## config.mk

```make
export PLATFORM = ihp-sg13g2
export DESIGN_NAME = led_sweep_scheduler
export DESIGN_NICKNAME = d
export VERILOG_FILES = /design/src/rtl/led_pkg.sv /design/src/rtl/led_pwm_bank.sv /design/src/rtl/led_sweep_scheduler.sv
export SDC_FILE = /design/constraint.sdc
export NUM_CORES = 1
export LEC_CHECK = 0
export BUFFER_PORTS_ARGS = -buffer_cell sg13g2_buf_2
export CORE_ASPECT_RATIO = 0.7
export CORE_MARGIN = 30
export CORE_UTILIZATION = 61
export DETAILED_ROUTE_END_ITERATION = 10
export GPL_TIMING_DRIVEN = 0
export PLACE_DENSITY = 0.82
export SLEW_MARGIN = 20
export SYNTH_ARGS = -nofsm -noshare
export SYNTH_HDL_FRONTEND = slang
export SYNTH_SLANG_ARGS = --single-unit
```

## constraint.sdc

```tcl
create_clock -name clk -period 1.9 [get_ports clk]
set_clock_uncertainty 0.1 [all_clocks]
set_input_delay 0.38 -clock clk [delete_from_list [all_inputs] [get_ports clk]]
set_output_delay 0.38 -clock clk [all_outputs]
set_load 0.05 [all_outputs]
```

## src/rtl/led_pkg.sv

```systemverilog
// rtl/led_pkg.sv - shared constants and sweep helpers for the LED PWM scheduler
package led_pkg;

  localparam int         LED_COUNT = 8;
  localparam logic [7:0] PWM_MAX   = 8'd255;

  localparam logic [1:0] PH_FILL  = 2'd0;
  localparam logic [1:0] PH_CLEAR = 2'd1;
  localparam logic [1:0] PH_HOLD  = 2'd2;

  typedef struct packed {
    logic [1:0] phase;
    logic [2:0] idx;
  } sweep_pos_t;

  // idx wraps 7->0 naturally; the phase flips FILL<->CLEAR on that wrap
  function automatic sweep_pos_t sweep_advance(input sweep_pos_t cur);
    sweep_pos_t nxt;
    nxt.idx   = cur.idx + 3'd1;
    nxt.phase = cur.phase;
    if (cur.idx == 3'd7) begin
      nxt.phase = (cur.phase == PH_FILL) ? PH_CLEAR : PH_FILL;
    end
    return nxt;
  endfunction

endpackage

```

## src/rtl/led_pwm_bank.sv

```systemverilog
// rtl/led_pwm_bank.sv - 8x8 brightness registers with one write port and registered PWM compare
import led_pkg::*;

module led_pwm_bank (
  input  logic                 clk,
  input  logic                 rst_n,
  input  logic                 we,
  input  logic [2:0]           addr,
  input  logic [7:0]           data,
  output logic [LED_COUNT-1:0] leds
);

  logic [7:0] bright [LED_COUNT];
  logic [7:0] pwm_cnt;

  always_ff @(posedge clk or negedge rst_n) begin
    if (!rst_n) begin
      pwm_cnt <= 8'd0;
      leds    <= '0;
      for (int i = 0; i < LED_COUNT; i++) begin
        bright[i] <= 8'd0;
      end
    end else begin
      pwm_cnt <= pwm_cnt + 8'd1;
      if (we) begin
        bright[addr] <= data;
      end
      for (int i = 0; i < LED_COUNT; i++) begin
        leds[i] <= (pwm_cnt < bright[i]);
      end
    end
  end

endmodule

```

## src/rtl/led_sweep_scheduler.sv

```systemverilog
// rtl/led_sweep_scheduler.sv - step timer, sweep FSM and host/auto write arbiter for the LED bank
import led_pkg::*;

module led_sweep_scheduler #(
  parameter int CLK_FREQ    = 25_000_000,
  parameter int STEP_CYCLES = 50_000_000,
  parameter int HOLD_TICKS  = 2
) (
  input  logic       clk,
  input  logic       rst_n,
  input  logic       auto_en,
  input  logic       host_valid,
  output logic       host_ready,
  input  logic [2:0] host_chan,
  input  logic [7:0] host_level,
  output logic [1:0] phase,
  output logic [7:0] leds
);

  localparam int              CW        = (STEP_CYCLES > 2) ? $clog2(STEP_CYCLES) : 1;
  localparam logic [CW-1:0]   STEP_LAST = CW'(STEP_CYCLES - 1);
  localparam bit              HOLD_ON   = (HOLD_TICKS > 0);
  localparam logic [15:0]     HOLD_INIT = 16'(HOLD_TICKS);

  if (STEP_CYCLES < 2 || CLK_FREQ <= 0) begin : g_bad_cfg
    $error("led_sweep_scheduler: STEP_CYCLES must be >= 2 and CLK_FREQ positive");
  end

  logic [CW-1:0] step_cnt;
  logic [1:0]    saved_phase;
  logic [2:0]    idx;
  logic [15:0]   hold_cnt;
  logic          auto_pend;
  logic          pend_hold;

  logic          tick;
  logic          accept;
  logic          sweep_tick;
  logic [7:0]    auto_level;
  sweep_pos_t    nxt;
  logic          bank_we;
  logic [2:0]    bank_addr;
  logic [7:0]    bank_data;

  always_comb begin
    tick       = auto_en && (step_cnt == STEP_LAST);
    host_ready = !auto_pend;
    accept     = host_valid && !auto_pend;
    sweep_tick = tick && (phase != PH_HOLD);
    auto_level = (phase == PH_FILL) ? PWM_MAX : 8'd0;
    nxt        = sweep_advance({phase, idx});
    // A pended auto write still targets the current idx/phase: neither moves until it retires
    bank_we    = accept || auto_pend || sweep_tick;
    bank_addr  = accept ? host_chan  : idx;
    bank_data  = accept ? host_level : auto_level;
  end

  always_ff @(posedge clk or negedge rst_n) begin
    if (!rst_n) begin
      step_cnt    <= '0;
      phase       <= PH_FILL;
      saved_phase <= PH_FILL;
      idx         <= 3'd0;
      hold_cnt    <= 16'd0;
      auto_pend   <= 1'b0;
      pend_hold   <= 1'b0;
    end else begin
      if (!auto_en || (accept && HOLD_ON) || tick) begin
        step_cnt <= '0;
      end else begin
        step_cnt <= step_cnt + 1'b1;
      end

      if (auto_pend) begin
        auto_pend <= 1'b0;
        idx       <= nxt.idx;
        phase     <= nxt.phase;
        if (pend_hold) begin
          saved_phase <= nxt.phase;
          phase       <= PH_HOLD;
          hold_cnt    <= HOLD_INIT;
        end
      end else if (accept) begin
        if (sweep_tick) begin
          auto_pend <= 1'b1;
          pend_hold <= HOLD_ON;
        end else if (HOLD_ON) begin
          hold_cnt <= HOLD_INIT;
          if (phase != PH_HOLD) begin
            saved_phase <= phase;
            phase       <= PH_HOLD;
          end
        end
      end else if (sweep_tick) begin
        idx   <= nxt.idx;
        phase <= nxt.phase;
      end else if (tick) begin
        if (hold_cnt == 16'd1) begin
          phase <= saved_phase;
        end else begin
          hold_cnt <= hold_cnt - 16'd1;
        end
      end
    end
  end

  led_pwm_bank u_bank (
    .clk   (clk),
    .rst_n (rst_n),
    .we    (bank_we),
    .addr  (bank_addr),
    .data  (bank_data),
    .leds  (leds)
  );

endmodule

```

==> results.yml, run 1 <==
power_and_ir_drop:
  p_clk_share_pct: 41.3
  swShare_pct: 18.1
  leakage_nw: 442
  pwr-share-seq_pct: 50.0
  finalPower_mw: 8.50
  vdd_ir_drop_max_mv: 5.98
  intPower_mw: 6.96
  pwr-share-comb_pct: 8.8
  switchingPower_mw: 1.54
  p_per_area_nw_per_um2: 565
layout:
  n_antenna_cell: 0
  final_cell_mix: "dfrbpq_1, buf_1, nor2_1"
  fillers: 816
  multi_input_area_um2: 5590
  final_core_util_pct: 74.5
  final_common_cell: "dfrbpq_1"
  finalNetCount: 882
  register_area_um2: 6420
  drive_gt1_share_pct: 13.8
  fin_cells: 868
  area_delta_synth_final_pct: 17.9
grt:
  antenna_found_initial: 0
  grt_pass1_vias: 6018
  overflow: 0
  grt_first_pass_wirelength_mm: 40.9
  grt.total_usage_pct: 8.14
  grt_max_degree: 17
place:
  io_buffer_count: 24
  gp_congestion: 0.468
  hpwl_mm: 18.3
  place_ws_ns: -0.375
  dp_cells: 806
timing:
  min_period_ns: 1.81
  hold_violations: 0
  setup_slack_ns: 0.0893
  slew_headroom_pct: 85.7
  drv_fanout: 1
  setup_viol: 0
  max_slew.worst_pin.slew_ns: 0.358
  final.period_utilization_pct: 95.3
  slew_violations: 0
  maxClockFrequency_mhz: 552
synthesis:
  synth_nets: 751
  synth-seq-cells: 131
  yosys.area_share.simple_pct: 19.5
  syn_avg_cell_area_um2: 17.3
  synthXorXnorAreaFrac_pct: 3.64
  ys_seq_area_share_pct: 50.3
  synth_compound_area_share_pct: 10.8
  synth_comb_area_leader: "simple AND/OR/NAND/NOR gates"
  synth-warning-count: 1
  syn_area_um2: 12800
  netlist_instances: 736
  synth_cell_types: 33
  synth_mux_area_share_pct: 9.54
  synth_ff_type: "dfrbpq_1"
routing:
  viasPerCell: 6.93
  drtPass1Iterations: 5
  drc: 0
  vias: 6018
  final_antenna_net_count: 0
  wl_per_cell_um: 29.9
  initialDrtViolationCount: 511
  drt-total-wl_mm: 26.0
worst_setup_path:
  worstPathCellList: "nand4_1 -> buf_2 -> nor4_2 -> buf_1 -> and4_1 -> o21ai_1 -> buf_4 -> a21oi_2 -> buf_8 -> mux2_1"
  rrSetupSlack_ns: 0.09
  crit_required_ns: 2.04
  r2r-start: "step_cnt[20]$_DFF_PN0_"
  crit_path_max_incr_delay_ns: 0.22
  arrival_ns: 1.95
  slowest_stage: "dfrbpq_1"
  critPathKind: "reg2reg"
  crit_family: "simple AND/OR/NAND/NOR gates"
  cp_max_fo: 8
  reg2reg_to: "u_bank.bright[24]$_DFFE_PN0P_"
  cp.buffers_inverters: 4
  endpoint_kind: "register"
  rr_worst_depth: 10
  cp-start-kind: "register"
hold_path:
  hold_depth: 3
  hp-start: "auto_en"
  whs_endpoint: "step_cnt[5]$_DFF_PN0_"
  hold_class: "in2reg"
floorplan:
  rows: 31
  initial_core_util_pct: 63.2
  taps: 0
  die_area_um2: 42200
  die_x_um: 233
  fp.dieH_um: 181
  core_area_um2: 20200
  num_io_pins: 26
clock_network:
  cts_buffers: 49
  ctsLongestPathBuffers: 3
  htreeDepth: 5
  cts_tree: "built"
  clock_sinks: 131
  cts-root-buf: "buf_8"
  clk_latency_ns: 0.37
  clkTransAtPathRegs_ns: 0.02
job:
  maxCapViolCount: 0
run_status:
  status: "finished, violations left"
  violations: "fanout limit"
-- worst max path at each step --
stage | startpoint | endpoint | slack [ns] | cells past startpoint
floorplan | phase[0]$_DFFE_PN0P_ | u_bank.bright[48]$_DFFE_PN0P_ | 0.20 | 10
global placement | rst_n | hold_cnt[13]$_DFFE_PN0P_ | -0.42 | 1
detailed placement | host_valid | hold_cnt[15]$_DFFE_PN0P_ | -0.38 | 13
CTS | step_cnt[15]$_DFF_PN0_ | hold_cnt[15]$_DFFE_PN0P_ | 0.003 | 12
global route | step_cnt[0]$_DFF_PN0_ | hold_cnt[8]$_DFFE_PN0P_ | -0.003 | 12
finish | step_cnt[20]$_DFF_PN0_ | u_bank.bright[24]$_DFFE_PN0P_ | 0.09 | 10
-- through the flow --
stage	setup TNS, ns	hold WS [ns]	cell area [um2]
after global placement	-46.51	0.191	13000
final	0	0.113	15000
after detailed placement	-13.51	0.204	13300
after floorplan	0	0.176	12800
after CTS	0	0.0844	14900
after global routing	-0.00556	0.0945	15000
-- cells by family after synthesis --
| kind of cell | Yosys count |
|---|---|
| compound gates | 131 |
| xor+xnor | 32 |
| buf+inv | 101 |
| flops | 131 |
| mux | 67 |
| simple gates | 274 |
-- worst reg2reg max path: stages (launching register included) --
cell and delay [ns]:
dfrbpq_1 0.22, nand4_1 0.13, buf_2 0.12, nor4_2 0.20, buf_1 0.12, and4_1 0.16, o21ai_1 0.15, buf_4 0.13
a21oi_2 0.09, buf_8 0.11, mux2_1 0.17
-- synthesized netlist by cell type (10+ instances only) --
cell | count | share of area (%)
dfrbpq_1 | 131 | 50
nor2_1 | 68 | 3.9
mux2_1 | 66 | 9.4
o21ai_1 | 52 | 3.7
inv_1 | 46 | 2.0
buf_1 | 35 | 2.0
nor2b_1 | 35 | 2.5
nand2_1 | 34 | 1.9
nand2b_1 | 33 | 2.3
a21oi_1 | 32 | 2.3
a221oi_1 | 21 | 2.4
nand3_1 | 21 | 1.5
xor2_1 | 19 | 2.2
nor3_1 | 16 | 1.1
a21o_1 | 13 | 1.3
xnor2_1 | 13 | 1.5
buf_4 | 12 | 1.4
nand4_1 | 12 | 1.0
a22oi_1 | 11 | 0.93
or3_1 | 10 | 0.99
-- what timing repair did --
action                     4_1_cts  5_1_grt
setup buffers                    6        8
pin swaps                        2        7
resized for setup                7       20
hold buffers                     0        0
setup endpoints to repair       14       59
-- final cells by class --
cell class              instances  area share (%)
clock inverters                 3           0.109
repair buffers                 84            4.62
plain buffers                  51            3.73
clock buffers                  49            10.0
multi-input cells             504            37.2
inverters                      46            1.66
flip-flops and latches        131            42.7
-- flip-flops by register name, indices dropped and copies added, names as in the netlist --
signal	flops
phase	2
u_bank.bright	64
saved_phase	2
idx	3
auto_pend	1
u_bank.pwm_cnt	8
pend_hold	1
step_cnt	26
hold_cnt	16
u_bank.leds	8
-- per-layer routing --
layer   routed length [um]  part of all wire [%]  global-route usage, %
Metal5                  60                  0.23                      0
Metal4                1360                   5.2                 0.0408
Metal3               11600                    45                   13.1
Metal2               12900                    50                   20.1
-- power by group through the flow --
stage	Clock (mW)	Sequential [mW]	Combinational, mW
2_1_floorplan	0	4.32	0.432
3_3_place_gp	0	4.26	0.673
3_5_place_dp	0	4.27	0.719
4_1_cts	3.51	4.24	0.739
5_1_grt	3.66	4.27	0.813
6_report	3.51	4.25	0.747
No activity file was read; power rests on OpenSTA's default activity.
==> run 2: changes to the inputs <==
Settings changed: PLACE_DENSITY 0.82 to 0.85.
==> results.yml, run 2 (synthesized netlist as in run 1, its figures left out) <==
run_status:
  status: "finished, violations left"
  violations: "fanout limit"
power_and_ir_drop:
  leakage_nw: 447
  p_per_area_nw_per_um2: 569
  vdd_ir_drop_max_mv: 8.21
  finalPower_mw: 8.51
worst_setup_path:
  cp-start-kind: "register"
  rrSetupSlack_ns: 0.07
  crit_required_ns: 2.05
  arrival_ns: 1.97
  slowest_stage: "nor4_2"
  critPathKind: "reg2reg"
  cp_max_fo: 6
  cp-startpoint: "step_cnt[0]$_DFF_PN0_"
  worstPathCellList: "buf_8 -> and4_1 -> buf_8 -> nand4_1 -> nor4_2 -> nand4_1 -> nor3_1 -> a21o_1"
  setup.worst_path.end: "step_cnt[25]$_DFF_PN0_"
  r2r-start: "step_cnt[0]$_DFF_PN0_"
  crit_path_max_incr_delay_ns: 0.30
  rr_worst_depth: 8
  reg2reg_to: "step_cnt[25]$_DFF_PN0_"
  endpoint_kind: "register"
clock_network:
  cts_tree: "built"
  htreeDepth: 5
  cts-root-buf: "buf_8"
  clock_sinks: 131
  clk_latency_ns: 0.37
  clkTransAtPathRegs_ns: 0.03
  cts_buffers: 49
  hold_buffers: 0
  ctsLongestPathBuffers: 3
place:
  hpwl_mm: 18.2
  io_buffer_count: 24
  gp_congestion: 0.468
layout:
  drive_gt1_share_pct: 13.0
  largest_reg_flops: 64
  final_core_util_pct: 74.1
  multi_input_area_um2: 5580
  largest_register: "u_bank.bright"
  final_common_cell: "dfrbpq_1"
  final_cell_mix: "dfrbpq_1, buf_1, nor2_1"
  register_area_um2: 6420
  area_delta_synth_final_pct: 17.2
  fillers: 806
  finalNetCount: 878
  n_antenna_cell: 0
  top_regs: "u_bank.bright (64), step_cnt (26), hold_cnt (16)"
grt:
  grt.total_usage_pct: 7.97
  grt_max_degree: 17
  overflow: 0
  antenna_found_initial: 0
  grt_pass1_vias: 5959
  grt_first_pass_wirelength_mm: 39.9
floorplan:
  core_area_um2: 20200
  rows: 31
  taps: 0
  initial_core_util_pct: 63.2
  die_x_um: 233
  num_io_pins: 26
  fp.dieH_um: 181
  die_area_um2: 42200
routing:
  final_antenna_net_count: 0
  viasPerCell: 6.93
  drt-total-wl_mm: 25.5
  drc: 0
  wl_per_cell_um: 29.5
  drtPass1Iterations: 4
  initialDrtViolationCount: 381
  vias: 5984
timing:
  slew_headroom_pct: 87.7
  hold_violations: 0
  drv_fanout: 1
  grt_setup_unrepaired: "yes"
  final.period_utilization_pct: 96.1
  min_period_ns: 1.83
  setup_viol: 0
  max_slew.worst_pin.slew_ns: 0.310
  slew_violations: 0
  maxClockFrequency_mhz: 548
hold_path:
  hold_depth: 3
  hold_class: "in2reg"
job:
  maxCapViolCount: 0
run 2: metrics by stage:
stage / hold slack, ns / setup TNS, ns / area, um2 / worst slack, ns / std cells
after floorplan: 0.176 / 0 / 12800 / 0.204 / 736
after global placement: 0.192 / -46.97 / 13000 / -0.423 / 760
after detailed placement: 0.196 / -12.90 / 13300 / -0.399 / 806
after CTS: 0.108 / 0 / 14900 / 0.00678 / 859
after global routing: 0.0980 / -0.0205 / 15000 / -0.0112 / 864
final: 0.128 / 0 / 15000 / 0.0741 / 864
run 2: worst min path at each step:
stage | endpoint | start | slack (ns)
2_1_floorplan | u_bank.pwm_cnt[1]$_DFF_PN0_ | u_bank.pwm_cnt[1]$_DFF_PN0_ | 0.18
3_3_place_gp | hold_cnt[15]$_DFFE_PN0P_ | hold_cnt[15]$_DFFE_PN0P_ | 0.19
3_5_place_dp | hold_cnt[15]$_DFFE_PN0P_ | hold_cnt[15]$_DFFE_PN0P_ | 0.20
4_1_cts | step_cnt[6]$_DFF_PN0_ | auto_en | 0.11
5_1_grt | step_cnt[5]$_DFF_PN0_ | auto_en | 0.1
6_report | step_cnt[6]$_DFF_PN0_ | auto_en | 0.13
run 2: per-layer routing:
metal / track usage [%] / wire length [um] / vias to the layer above
Metal4: 0.327 / 1300 / 2
Metal2: 19.7 / 13100 / 2821
Metal3: 12.6 / 11100 / 261
Metal1: - / - / 2900
Metal5: 0 / 8 / -
run 2: power by group:
group | switching (mW) | total (mW) | internal (mW)
clock network | 1.02 | 3.52 | 2.50
registers | 0.127 | 4.25 | 4.12
logic | 0.401 | 0.743 | 0.342
total | 1.55 | 8.51 | 6.96
run 2: layout make-up:
type / count / area share, %
sequential: 131 / 42.9
timing repair buffer: 78 / 4.25
inverter: 46 / 1.67
buffer: 53 / 3.68
clock inverter: 3 / 0.109
multi-input combinational: 504 / 37.3
clock buffer: 49 / 10.1
run 2: repair_timing:
action | CTS | global route
setup endpoints to repair | 14 | 71
hold endpoints to repair | 0 | 0
setup buffers | 2 | 6
pin swaps | 1 | 5
gates resized for setup | 6 | 10
run 2: critical path, delay by kind of cell (launching register included):
kind | cells | cell delay, ns
buf+inv | 2 | 0.17
compound gates | 1 | 0.12
flops | 1 | 0.19
simple gates | 5 | 1.14
